<file path="config.mk">
export PLATFORM = asap7
export DESIGN_NAME = mem_bus_if
export DESIGN_NICKNAME = d
export VERILOG_FILES = /design/src/rtl/mem_bus_if_pkg.sv /design/src/rtl/mem_bus_if.sv
export SDC_FILE = /design/constraint.sdc
export NUM_CORES = 1
export LEC_CHECK = 0
export BUFFER_PORTS_ARGS = -buffer_cell BUFx2_ASAP7_75t_R
export CAP_MARGIN = 20
export CORE_ASPECT_RATIO = 1.5
export CORE_UTILIZATION = 38
export CORNER = BC
export CTS_BUF_LIST = BUFx16f_ASAP7_75t_R
export DETAILED_ROUTE_END_ITERATION = 12
export PLACE_DENSITY = 0.66
export SYNTH_ARGS = -nofsm -noshare
export SYNTH_HDL_FRONTEND = slang
export SYNTH_SLANG_ARGS = --single-unit
</file>
<file path="constraint.sdc">
# times in ps, capacitances in fF
create_clock -name clk -period 290 [get_ports clk]
set_input_delay 43.5 -clock clk [delete_from_list [all_inputs] [get_ports clk]]
set_output_delay 43.5 -clock clk [all_outputs]
set_load 2 [all_outputs]
</file>
<file path="src/rtl/mem_bus_if_pkg.sv">
// ----------------------------------------------------------------------------
// mem_bus_if_pkg
//   Shared definitions for the MEM-stage bus access unit: FSM state encodings,
//   default bus widths (the core's register-bus width) and a helper that sizes
//   the timeout counter.
// ----------------------------------------------------------------------------
package mem_bus_if_pkg;

    typedef enum logic [1:0] {
        MBI_IDLE = 2'd0,
        MBI_REQ  = 2'd1,
        MBI_WAIT = 2'd2,
        MBI_DONE = 2'd3
    } mbi_state_t;

    // Default widths follow the core register bus.
    localparam int MBI_ADDR_W = 32;
    localparam int MBI_DATA_W = 32;

    // Counter must hold values 0..timeout_cyc. A disabled timeout (0) still
    // keeps a 1-bit counter so no zero-width vectors appear.
    function automatic int mbi_cnt_w(input int timeout_cyc);
        return (timeout_cyc > 0) ? $clog2(timeout_cyc + 1) : 1;
    endfunction

endpackage

</file>
<file path="src/rtl/mem_bus_if.sv">
// ----------------------------------------------------------------------------
// mem_bus_if
//   Data-memory access unit between the MEM stage and a valid/ready system bus.
//   Handles one outstanding transaction, stalls the pipeline until the slave
//   responds, and reports bus errors and timeouts.
//
// Ports
//   clk, rst          clock, synchronous active-high reset
//   req_*_i           MEM-stage request (ce, we, addr, wdata, sel)
//   rdata_o           load data, valid in DONE, held until the next load
//   stallreq_o        combinational stall request to ctrl
//   err_o             one-cycle error pulse in DONE
//   err_addr_o        address of the most recent errored access
//   bus_valid_o       request valid toward the slave
//   bus_ready_i       slave accepts the request
//   bus_addr_o .. bus_sel_o   registered request fields
//   bus_rvalid_i      response valid (loads and stores)
//   bus_rdata_i       response data
//   bus_rerr_i        response error, qualified by bus_rvalid_i
//
// State | meaning
// ------+-------------------------------------------------------------------
// IDLE  | no access in flight; req_ce_i latches a new request
// REQ   | bus_valid_o high, waiting for bus_ready_i
// WAIT  | request accepted, waiting for bus_rvalid_i
// DONE  | single completion cycle; stall released, rdata/err presented
// ----------------------------------------------------------------------------
module mem_bus_if
    import mem_bus_if_pkg::*;
#(
    parameter int ADDR_W      = MBI_ADDR_W,
    parameter int DATA_W      = MBI_DATA_W,   // multiple of 8
    parameter int TIMEOUT_CYC = 255           // 0 disables the timeout
) (
    input  logic                  clk,
    input  logic                  rst,

    input  logic                  req_ce_i,
    input  logic                  req_we_i,
    input  logic [ADDR_W-1:0]     req_addr_i,
    input  logic [DATA_W-1:0]     req_wdata_i,
    input  logic [DATA_W/8-1:0]   req_sel_i,

    output logic [DATA_W-1:0]     rdata_o,
    output logic                  stallreq_o,
    output logic                  err_o,
    output logic [ADDR_W-1:0]     err_addr_o,

    output logic                  bus_valid_o,
    input  logic                  bus_ready_i,
    output logic [ADDR_W-1:0]     bus_addr_o,
    output logic                  bus_we_o,
    output logic [DATA_W-1:0]     bus_wdata_o,
    output logic [DATA_W/8-1:0]   bus_sel_o,
    input  logic                  bus_rvalid_i,
    input  logic [DATA_W-1:0]     bus_rdata_i,
    input  logic                  bus_rerr_i
);

    localparam int CNT_W  = mbi_cnt_w(TIMEOUT_CYC);
    localparam bit TMO_EN = (TIMEOUT_CYC > 0);
    // The counter reaches TIMEOUT_CYC on the edge that leaves REQ/WAIT, so the
    // forced completion is decided while it still holds TIMEOUT_CYC-1.
    localparam logic [CNT_W-1:0] CNT_LAST =
        CNT_W'((TIMEOUT_CYC > 0) ? TIMEOUT_CYC - 1 : 0);

    mbi_state_t       state;
    logic [CNT_W-1:0] cnt;

    logic in_flight;
    logic rsp_take;
    logic tmo_hit;
    logic cpl_err;

    always_comb begin
        in_flight = 1'b0;
        rsp_take  = 1'b0;
        tmo_hit   = 1'b0;
        cpl_err   = 1'b0;

        in_flight = (state == MBI_REQ) || (state == MBI_WAIT);

        // A zero-wait slave may accept and respond in the same REQ cycle.
        rsp_take = ((state == MBI_REQ) && bus_ready_i && bus_rvalid_i) ||
                   ((state == MBI_WAIT) && bus_rvalid_i);

        // A response arriving on the last allowed cycle still wins.
        tmo_hit = TMO_EN && in_flight && (cnt == CNT_LAST) && !rsp_take;

        cpl_err = tmo_hit || (rsp_take && bus_rerr_i);
    end

    // Must reach ctrl in the same cycle, so it cannot be registered.
    assign stallreq_o = req_ce_i & (state != MBI_DONE);

    always_ff @(posedge clk) begin
        if (rst) begin
            state       <= MBI_IDLE;
            cnt         <= '0;
            bus_valid_o <= 1'b0;
            bus_addr_o  <= '0;
            bus_we_o    <= 1'b0;
            bus_wdata_o <= '0;
            bus_sel_o   <= '0;
            rdata_o     <= '0;
            err_o       <= 1'b0;
            err_addr_o  <= '0;
        end else begin
            err_o <= 1'b0;

            case (state)
                MBI_IDLE: begin
                    if (req_ce_i) begin
                        bus_addr_o  <= req_addr_i;
                        bus_we_o    <= req_we_i;
                        bus_wdata_o <= req_wdata_i;
                        bus_sel_o   <= req_sel_i;
                        cnt         <= '0;
                        bus_valid_o <= 1'b1;
                        state       <= MBI_REQ;
                    end
                end

                MBI_REQ, MBI_WAIT: begin
                    cnt <= cnt + CNT_W'(1);
                    if (rsp_take || tmo_hit) begin
                        // Timeout only drops valid; the slave is not told.
                        state       <= MBI_DONE;
                        bus_valid_o <= 1'b0;
                        err_o       <= cpl_err;
                        if (cpl_err) begin
                            err_addr_o <= bus_addr_o;
                            rdata_o    <= '0;
                        end else if (!bus_we_o) begin
                            rdata_o <= bus_rdata_i;
                        end
                    end else if ((state == MBI_REQ) && bus_ready_i) begin
                        bus_valid_o <= 1'b0;
                        state       <= MBI_WAIT;
                    end
                end

                MBI_DONE: begin
                    // Always pass through IDLE so back-to-back requests never
                    // overlap bus_valid_o with the completing access.
                    state <= MBI_IDLE;
                end

                default: begin
                    state <= MBI_IDLE;
                end
            endcase
        end
    end

endmodule

</file>
==> results of run 1 <==
[through the flow]
| step | worst slack [ps] | std cells | hold slack (ps) | area (sq um) |
|---|---|---|---|---|
| after floorplan | 67.4 | 651 | 39.0 | 88.0 |
| after detailed placement | 44.3 | 989 | 39.8 | 107 |
| final | 37.7 | 1021 | 6.07 | 114 |
| after CTS | 45.2 | 1021 | 5.54 | 114 |
| after global placement | 46.4 | 989 | 39.6 | 107 |
| after global routing | 32.9 | 1021 | 3.85 | 114 |
[layout by cell type, fill, tap and decap left out, types with 6 or more instances in the layout]
cell      synthesis  layout
AO32x1           24      24
AOI211x1         36      36
AOI221x1          8       8
BUFx16f           0      20
BUFx2            45     242
BUFx3             0       6
DFFHQNx1        145     145
INVx1           154     155
INVx2             0       8
NAND2x1           8       8
OA211x2         106     106
OA21x2            6       6
OAI21x1           6       6
OR2x2            73      73
OR3x1             9       9
[power groups by stage]
| stage | sequential (mW) | clock [mW] | combinational (mW) |
|---|---|---|---|
| global placement | 0.892 | 0 | 0.382 |
| global route | 0.875 | 1.02 | 0.400 |
| finish | 0.873 | 0.987 | 0.381 |
| detailed placement | 0.893 | 0 | 0.383 |
| floorplan | 0.885 | 0 | 0.279 |
| CTS | 0.874 | 0.998 | 0.384 |
[path summary, 6_finish.rpt]
| check | from | end | slack, ps | cells past startpoint |
|---|---|---|---|---|
| setup / recovery | cnt[4] | err_addr_o[12] | 38 | 6 |
| hold reg to reg | bus_addr_o[19] | err_addr_o[19] | 36 | 1 |
| setup reg to reg | cnt[4] | err_addr_o[12] | 38 | 6 |
| hold / removal | bus_rdata_i[21] | rdata_o[21] | 6 | 2 |
[kinds of logic after synthesis]
| family | Yosys count |
|---|---|
| flip-flops | 145 |
| XOR/XNOR | 1 |
| AO/OA/AOI/OAI | 194 |
| buffers and inverters | 205 |
| AND/OR/NAND/NOR | 106 |
[per-layer routing]
metal / up-vias / track usage, % / share of wire (%)
M3: 366 / 17.2 / 49
M1: 2625 / - / -
M7: - / 0 / 0
M2: 3334 / 15.8 / 34
M4: 161 / 3.36 / 7.8
M5: 0 / 5.15 / 8.5
M6: 0 / 0 / 0
[cells in the mapped netlist (2+ instances only)]
cell      number
AND2x2         4
AND3x1         5
AO21x1         2
AO221x1        2
AO32x1        24
AOI211x1      36
AOI21x1        3
AOI221x1       8
BUFx2         45
BUFx4f         2
BUFx6f         4
DFFHQNx1     145
INVx1        154
NAND2x1        8
NOR2x1         4
OA211x2      106
OA21x2         6
OAI21x1        6
OR2x2         73
OR3x1          9
[flip-flops by register name, summed over array words and instances (netlist names)]
signal,flops
err_o,1
bus_we_o,1
bus_sel_o,4
state,2
err_addr_o,32
rdata_o,32
bus_valid_o,1
cnt,8
bus_addr_o,32
bus_wdata_o,32
[final cells by class]
type,instances,area [sq um]
Clock inverter,12,0.714
Fill cell,1201,113
Clock buffer,20,6.42
Inverter,154,6.75
Timing Repair Buffer,253,18.9
Sequential cell,145,42.3
Multi-Input combinational cell,301,34.9
Tap cell,136,3.97
==> key figures, run 1 <==
Detailed routing
  • Wire length on M2: 711 um
  • DR vias: 6486
  • Routed Antenna Nets: 0
  • M3 WL: 1020 um
  • DRT iter0 DRCs: 151
  • WL per Instance: 2.02 um
  • Initial DRT Pass Iterations: 4
  • Average vias per placed instance: 6.35
  • DRC: 0
  • M4 routed WL: 162 um
  • Final WL: 2070 um

Finish
  • Layout area overhead: 29.4%
  • Layout Nets: 979
  • Layout cell share with drive strength beyond 1: 53.8%
  • Fin util: 50.2%
  • Diode count: 0

Clocking
  • Postcts setup bufs: 0
  • CTS HTree Levels: 4
  • Clock Sinks: 145
  • # hold bufs at CTS: 0
  • Inserted Clock Buffers: 17
  • Post-CTS sizing: 0
  • CTS max path bufs: 2
  • Root Driver: BUFx16f
  • CTS clk-pin slew, worst paths: 9 ps
  • Clock latency at the later pin of the worst-skew pair: 50 ps
  • CTS tree: done

Pwr
  • Sw Ratio: 24.6%
  • Leakage: 70.2 nW
  • Cell internal pwr: 1.69 mW
  • Clock network power share: 44.1%
  • PwrDens: 19700 nW/um^2
  • Combinational Power Share: 17.0%
  • Seq pwr share: 39.0%
  • Maximum VDD drop: 6170 uV
  • Total power: 2.24 mW
  • Switch Pwr: 0.552 mW

STA
  • Worst-Margin Slew: 104 ps
  • RSZ-0062 raised after global routing: no
  • Final hold viol count: 0
  • FMAX: 3960 MHz
  • Setup violators final: 0
  • Final slew viol count: 0
  • Fin crit period: 252 ps
  • Final period util: 87.0%
  • Slew headroom: 67.6%
  • Layout Skew: 8.20 ps
  • TNS Setup: 0 ps

Synthesis
  • Largest family of logic cells by synthesized area: compound AO/OA/AOI/OAI gates
  • Simple logic cell fraction of the synthesized area: 10.7%
  • Cells after Synth: 651
  • Top FF cell, synth: DFFHQNx1
  • Post-synth top area share: 48.0%
  • XOR/XNOR share of the synthesized area: 0.182%
  • Number of library cell types mapped by synthesis: 25
  • Cell taking the most area after synthesis: DFFHQNx1
  • Async S/R FF share, synth: 0%
  • Syn_area_per_cell: 0.135 sq um
  • Syn_nets: 758
  • Register area share after synthesis: 48.0%
  • Compound-Gate Fraction of Synth Area: 28.8%
  • Ranking of synthesized cells by area: DFFHQNx1 48%, OA211x2 14%, INVx1 7.7%
  • Adder-cell share of the synthesized area: 0%
  • Register bit total from synthesis: 145
  • Synthesized area: 88.0 sq um
  • Yosys warning total: 1

Setup path
  • Crit-path max FO: 32
  • WP data arrival: 284 ps
  • Crit-path slowest cell: OR5x1
  • CP Class: register to register
  • Critical Path, Cell by Cell: OR4x1, OR5x1, OR2x6, BUFx3, OA211x2, AOI211x1
  • CP bufs+invs: 1
  • Critical Path Source Type: register
  • Worst path top cell family by delay: simple AND/OR/NAND/NOR gates
  • CP max stage delay: 47 ps
  • Req. time, crit path: 322 ps
  • CP endpoint kind: register

Die
  • Die height: 20.6 um
  • DIE AREA: 298 sq um
  • I/O Pins: 243
  • Site Rows: 68
  • DIE WIDTH: 14.4 um
  • Core area: 227 sq um
  • Starting Density: 38.8%

Flow run
  • Max cap viols: 0

Place
  • Dpl hpwl: 1490 um
  • Port bufs: 242
  • RD Place Congestion: 0.560

Global routing
  • Largest net degree at the start of global routing: 100
  • First-pass GRT wire length: 3200 um
  • Total gr overflow: 0
  • Overall routing resource usage: 8.45%
  • Vias in the first global route: 6465

Min path
  • Worst hold path type: input pin to register

Outcome
  • Outcome: completed
Note: power is estimated with default switching activity, not from simulation.
==> inputs of run 2 (changes only) <==
==> constraint.sdc (replaced) <==
# times in ps, capacitances in fF
create_clock -name clk -period 290 [get_ports clk]
set_input_delay 29 -clock clk [delete_from_list [all_inputs] [get_ports clk]]
set_output_delay 29 -clock clk [all_outputs]
set_load 2 [all_outputs]
==> run 2 against run 1 <==
  * Hold slack got worse by 1.5 ps
  * Via count up 7.0%
  * Wire length rose by 3.2%
  * Sequential power barely moved
  * Highest routed layer unchanged
==> key figures, run 2 (synthesis gave the netlist of run 1 again) <==
Outcome
  • Outcome: completed (unchanged)

Setup path
  • CP endpoint kind: register (unchanged)
  • Crit-path max FO: 32 (unchanged)
  • WP data arrival: 281 ps (was 284 ps)
  • CP Class: register to register (unchanged)
  • Critical Path Source Type: register (unchanged)
  • Req. time, crit path: 320 ps (was 322 ps)

STA
  • FMAX: 3980 MHz (was 3960 MHz)
  • TNS Setup: 0 ps (unchanged)
  • Final period util: 86.7% (was 87.0%)
  • Final worst slack: 38.7 ps (was 37.7 ps)
  • RSZ-0062 raised after global routing: no (unchanged)
  • Worst hold slack: 4.61 ps (was 6.07 ps)
  • Fin crit period: 251 ps (was 252 ps)
  • Setup violators final: 0 (unchanged)
  • Slew headroom: 61.9% (was 67.6%)
  • Final hold viol count: 0 (unchanged)
  • Worst-Margin Slew: 122 ps (was 104 ps)
  • Layout Skew: 8.30 ps (was 8.20 ps)
  • Final slew viol count: 0 (unchanged)

Place
  • Port bufs: 242 (unchanged)
  • Place WS: 44.9 ps (was 44.3 ps)
  • Post-DP Area: 107 sq um (unchanged)
  • Dpl hpwl: 1490 um (about the same)
  • RD Place Congestion: 0.564 (was 0.560)

Die
  • Site Rows: 68 (unchanged)
  • DIE AREA: 298 sq um (unchanged)
  • DIE WIDTH: 14.4 um (unchanged)
  • Starting Density: 38.8% (unchanged)
  • Core area: 227 sq um (unchanged)
  • I/O Pins: 243 (unchanged)
  • Die height: 20.6 um (unchanged)

Min path
  • Worst hold path type: input pin to register (unchanged)

Pwr
  • PwrDens: 18400 nW/um^2 (was 19700 nW/um^2)
  • Leakage: 73.8 nW (was 70.2 nW)
  • Maximum VDD drop: 6120 uV (was 6170 uV)

Finish
  • Diode count: 0 (unchanged)
  • Design Area, Final: 120 sq um (was 114 sq um)
  • Commonest cells after routing, fill and taps aside: 335 x BUFx2, 154 x INVx1, 145 x DFFHQNx1 (was 242 x BUFx2, 155 x INVx1, 145 x DFFHQNx1)
  • Most common cell after layout, fill and taps aside: BUFx2 (unchanged)
  • Fin util: 53.0% (was 50.2%)
  • Layout Nets: 1072 (was 979)
  • Layout area overhead: 36.6% (was 29.4%)
  • Layout cell share with drive strength beyond 1: 58.3% (was 53.8%)

Detailed routing
  • Routed Antenna Nets: 0 (unchanged)
  • WL per Instance: 1.91 um (was 2.02 um)
  • DRC: 0 (unchanged)
  • Average vias per placed instance: 6.23 (was 6.35)
  • Final WL: 2130 um (was 2070 um)
  • DRT iter0 DRCs: 121 (was 151)
  • Initial DRT Pass Iterations: 4 (unchanged)
  • DR vias: 6942 (was 6486)

Clocking
  • Clock latency at the later pin of the worst-skew pair: 50 ps (about the same)
  • Clock Sinks: 145 (unchanged)
  • CTS HTree Levels: 4 (unchanged)
  • CTS max path bufs: 2 (unchanged)
  • Post-CTS sizing: 0 (unchanged)
  • # hold bufs at CTS: 91 (was 0)
  • CTS tree: done (unchanged)
  • Root Driver: BUFx16f (unchanged)
  • CTS clk-pin slew, worst paths: 10 ps (was 9 ps)
  • Inserted Clock Buffers: 17 (unchanged)
  • Postcts setup bufs: 0 (unchanged)

Flow run
  • Max cap viols: 0 (unchanged)

Global routing
  • Vias in the first global route: 7050 (was 6465)
  • Largest net degree at the start of global routing: 60 (was 100)
  • Overall routing resource usage: 8.72% (was 8.45%)
  • First-pass GRT wire length: 3340 um (was 3200 um)
  • Total gr overflow: 0 (unchanged)
-- run 2: cell type report --
| type | count | area, sq um |
|---|---|---|
| clock buffers | 18 | 5.77 |
| clock inverters | 14 | 0.904 |
| fillers | 1166 | 107 |
| inverters | 154 | 6.75 |
| multi-input cells | 301 | 34.9 |
| flip-flops and latches | 145 | 42.3 |
| well taps | 136 | 3.97 |
| repair buffers | 346 | 25.7 |
-- run 2: path summary, 6_finish.rpt --
path / start / endpoint / slack [ps] / depth (start not counted)
worst max-delay path: cnt[4] / err_addr_o[11] / 39 / 6
worst min-delay path: req_we_i / bus_we_o / 5 / 2
worst max register to register: cnt[4] / err_addr_o[11] / 39 / 6
worst min register to register: bus_addr_o[8] / err_addr_o[8] / 36 / 1
-- run 2: per-stage QoR --
stage,total power [mW],instances
floorplan,1.16,651
global route,2.27,1114
CTS,2.23,1112
detailed placement,1.28,989
finish,2.22,1114
global placement,1.27,989
-- run 2: metal layers --
metal	global-route usage, %	wire [um]	part of all wire (%)	up-vias
M1	-	-	-	2811
M2	16.1	720	34	3559
M3	18.5	1080	51	404
M4	3.31	166	7.8	168
M5	4.64	165	7.7	0
M6	0	0	0	0
M7	0	0	0	-
-- run 2: power by group --
group / leakage (nW) / switching (mW) / total (mW) / internal, mW
registers: 23.6 / 0.0317 / 0.874 / 0.842
logic: 43.8 / 0.183 / 0.410 / 0.227
clock network: 6.43 / 0.348 / 0.932 / 0.584
total: 73.8 / 0.562 / 2.22 / 1.65
-- run 2: critical path, stage by stage, from the launching register on --
cell and delay [ps]:
DFFHQNx1 45, OR4x1 34, OR5x1 47, OR2x6 24, BUFx3 28, OA211x2 34, AOI211x1 11
==> inputs of run 3 (changes only) <==
- ABC_AREA: not set -> 1
==> run 3 against run 2 <==
  * Synthesized area rose by 7.6%
  * Critical path type unchanged
  * Highest routed layer unchanged
  * Largest power group is now sequential cells
  * Final cell count grew 8.8%
  * Sequential cell count unchanged
  * Largest cell class unchanged
==> key figures, run 3 <==
Outcome
  • Outcome: completed (unchanged)

Setup path
  • Crit-path max FO: 33 (was 32)
  • FF-to-FF path depth: 7 (was 6)
  • Critical Path Source Type: register (unchanged)
  • R2r endpoint: state[0] (was err_addr_o[11])
  • Reg2Reg Launch Point: state[1] (was cnt[4])
  • CP Class: register to register (unchanged)
  • WP data arrival: 268 ps (was 281 ps)
  • Req. time, crit path: 324 ps (was 320 ps)
  • Reg2Reg Setup Slack: 55 ps (was 39 ps)
  • CP endpoint kind: register (unchanged)

Clocking
  • # hold bufs at CTS: 93 (was 91)
  • Post-CTS sizing: 0 (unchanged)
  • CTS max path bufs: 2 (unchanged)
  • CTS clk-pin slew, worst paths: 10 ps (about the same)
  • CTS HTree Levels: 4 (unchanged)
  • Clock Sinks: 145 (unchanged)
  • Clock latency at the later pin of the worst-skew pair: 50 ps (about the same)
  • CTS tree: done (unchanged)
  • Root Driver: BUFx16f (unchanged)
  • Postcts setup bufs: 0 (unchanged)
  • Inserted Clock Buffers: 17 (unchanged)

Die
  • Die height: 21.3 um (was 20.6 um)
  • DIE WIDTH: 14.9 um (was 14.4 um)
  • Starting Density: 38.4% (was 38.8%)
  • DIE AREA: 318 sq um (was 298 sq um)
  • Site Rows: 71 (was 68)
  • I/O Pins: 243 (unchanged)
  • Core area: 246 sq um (was 227 sq um)

Pwr
  • Combinational Power Share: 34.1% (was 18.5%)
  • Cell internal pwr: 2.23 mW (was 1.65 mW)
  • PwrDens: 25500 nW/um^2 (was 18400 nW/um^2)
  • Leakage: 80.0 nW (was 73.8 nW)
  • Total power: 3.24 mW (was 2.22 mW)
  • Seq pwr share: 36.2% (was 39.4%)
  • Switch Pwr: 1.01 mW (was 0.562 mW)
  • Sw Ratio: 31.2% (was 25.4%)
  • Clock network power share: 29.6% (was 42.1%)
  • Maximum VDD drop: 7120 uV (was 6120 uV)

Synthesis
  • Dominant cell by count in the synthesized netlist: INVx1 (unchanged)
  • Async S/R FF share, synth: 0% (unchanged)
  • Syn_nets: 851 (was 758)
  • Cell taking the most area after synthesis: DFFHQNx1 (unchanged)
  • Syn_area_per_cell: 0.127 sq um (was 0.135 sq um)
  • Register area share after synthesis: 44.6% (was 48.0%)
  • Post-synth top area share: 44.6% (was 48.0%)
  • Top FF cell, synth: DFFHQNx1 (unchanged)
  • Yosys warning total: 1 (unchanged)
  • Synthesized area: 94.7 sq um (was 88.0 sq um)
  • Synth top cells by count: 155 x INVx1, 145 x DFFHQNx1, 145 x OA21x2 (was 154 x INVx1, 145 x DFFHQNx1, 106 x OA211x2)
  • Ranking of synthesized cells by area: DFFHQNx1 45%, OA21x2 16%, OAI21x1 8.4% (was DFFHQNx1 48%, OA211x2 14%, INVx1 7.7%)
  • Number of library cell types mapped by synthesis: 25 (unchanged)
  • Cells after Synth: 744 (was 651)
  • Register bit total from synthesis: 145 (unchanged)

Detailed routing
  • M3 WL: 1000 um (was 1080 um)
  • DRC: 0 (unchanged)
  • DR vias: 7022 (was 6942)
  • Final WL: 2020 um (was 2130 um)
  • Max Used Layer: M5 (unchanged)
  • DRT iter0 DRCs: 146 (was 121)
  • M4 routed WL: 179 um (was 166 um)
  • Initial DRT Pass Iterations: 2 (was 4)
  • WL per Instance: 1.67 um (was 1.91 um)
  • Average vias per placed instance: 5.79 (was 6.23)
  • Wire length on M2: 724 um (was 720 um)
  • Routed Antenna Nets: 0 (unchanged)

STA
  • Worst-Margin Slew: 157 ps (was 122 ps)
  • Fin crit period: 235 ps (was 251 ps)
  • TNS Setup: 0 ps (unchanged)
  • Layout Skew: 7.99 ps (was 8.30 ps)
  • RSZ-0062 raised after global routing: no (unchanged)
  • Final hold viol count: 0 (unchanged)
  • Final period util: 80.9% (was 86.7%)
  • FMAX: 4260 MHz (was 3980 MHz)
  • Setup violators final: 0 (unchanged)
  • Slew headroom: 50.8% (was 61.9%)
  • Final worst slack: 55.3 ps (was 38.7 ps)
  • Final slew viol count: 0 (unchanged)

Global routing
  • First-pass GRT wire length: 3270 um (was 3340 um)
  • Vias in the first global route: 7076 (was 7050)
  • Total gr overflow: 0 (unchanged)
  • Overall routing resource usage: 7.88% (was 8.72%)
  • Largest net degree at the start of global routing: 72 (was 60)

Flow run
  • Max cap viols: 0 (unchanged)

Finish
  • Layout Nets: 1165 (was 1072)
  • Fin util: 51.6% (was 53.0%)
  • Diode count: 0 (unchanged)
  • Commonest cells after routing, fill and taps aside: 335 x BUFx2, 154 x INVx1, 145 x OA21x2, 145 x DFFHQNx1, 68 x OAI21x1 (was 335 x BUFx2, 154 x INVx1, 145 x DFFHQNx1)
  • Fill count: 1307 (was 1166)
  • Layout cell share with drive strength beyond 1: 54.2% (was 58.3%)
  • Layout area overhead: 34.2% (was 36.6%)
  • Most common cell after layout, fill and taps aside: BUFx2 (unchanged)

Min path
  • Worst hold endpoint: bus_wdata_o[28] (was bus_we_o)
  • Worst hold path type: input pin to register (unchanged)
  • Hold Crit Start: req_wdata_i[28] (was req_we_i)
  • Hold depth: 3 (was 2)

Place
  • Dpl hpwl: 1450 um (was 1490 um)
  • Port bufs: 242 (unchanged)
  • Place WS: 57.4 ps (was 44.9 ps)
  • RD Place Congestion: 0.545 (was 0.564)
-- run 3: power groups by stage --
| stage | registers (mW) | logic [mW] | clock network (mW) |
|---|---|---|---|
| detailed placement | 1.20 | 1.08 | 0 |
| CTS | 1.18 | 1.12 | 0.975 |
| finish | 1.18 | 1.11 | 0.962 |
| floorplan | 1.18 | 0.816 | 0 |
| global route | 1.18 | 1.16 | 0.998 |
| global placement | 1.20 | 1.08 | 0 |
-- run 3: routing by layer --
layer / track usage, % / vias to the layer above
M7: 0 / -
M3: 16.3 / 365
M6: 0 / 0
M1: - / 2951
M2: 15.3 / 3566
M4: 3.42 / 140
M5: 3.51 / 0
-- run 3: kinds of logic (layout without fill, tap and decap cells) --
| group | after synthesis | count (layout) | synth area share [%] |
|---|---|---|---|
| DFF | 145 | 145 | 44.6 |
| AOI/OAI and AO/OA | 257 | 257 | 29.3 |
| and+or+nand+nor | 133 | 133 | 14.1 |
| buffers and inverters | 208 | 534 | 11.8 |
| xor gates and xnor gates | 1 | 1 | 0.169 |
-- run 3: how the worst max path moves through the flow --
stage             start             end  slack [ps]  depth (start not counted)
4_1_cts        state[1]        state[0]          57                          7
3_3_place_gp   state[0]        state[0]          60                          7
5_1_grt        state[1]        state[0]          46                          7
3_5_place_dp   state[1]        state[0]          57                          7
6_report       state[1]        state[0]          55                          7
2_1_floorplan    cnt[4]  err_addr_o[30]          84                          9
-- run 3: layout make-up --
type | instances | area, sq um | share of cell area (%)
well taps | 142 | 4.14 | 3.26
multi-input cells | 391 | 41.3 | 32.5
flip-flops and latches | 145 | 42.3 | 33.3
clock inverters | 12 | 0.787 | 0.620
clock buffers | 19 | 6.09 | 4.80
repair buffers | 347 | 25.6 | 20.1
inverters | 156 | 6.87 | 5.41
-- run 3: critical path, stage by stage (launching register included) --
cell and delay, ps:
DFFHQNx1 55, INVx1 21, NAND2x1 10, AOI21x1 24
NOR2x2 17, BUFx3 48, AO21x1 31, AOI21x1 10
-- run 3: per-stage QoR --
stage / hold WS [ps] / area (sq um) / cells
after floorplan: 34.0 / 94.7 / 744
after global placement: 42.9 / 113 / 1088
after detailed placement: 43.2 / 113 / 1088
after CTS: 0.993 / 127 / 1212
after global routing: 3.23 / 127 / 1212
final: 4.08 / 127 / 1212
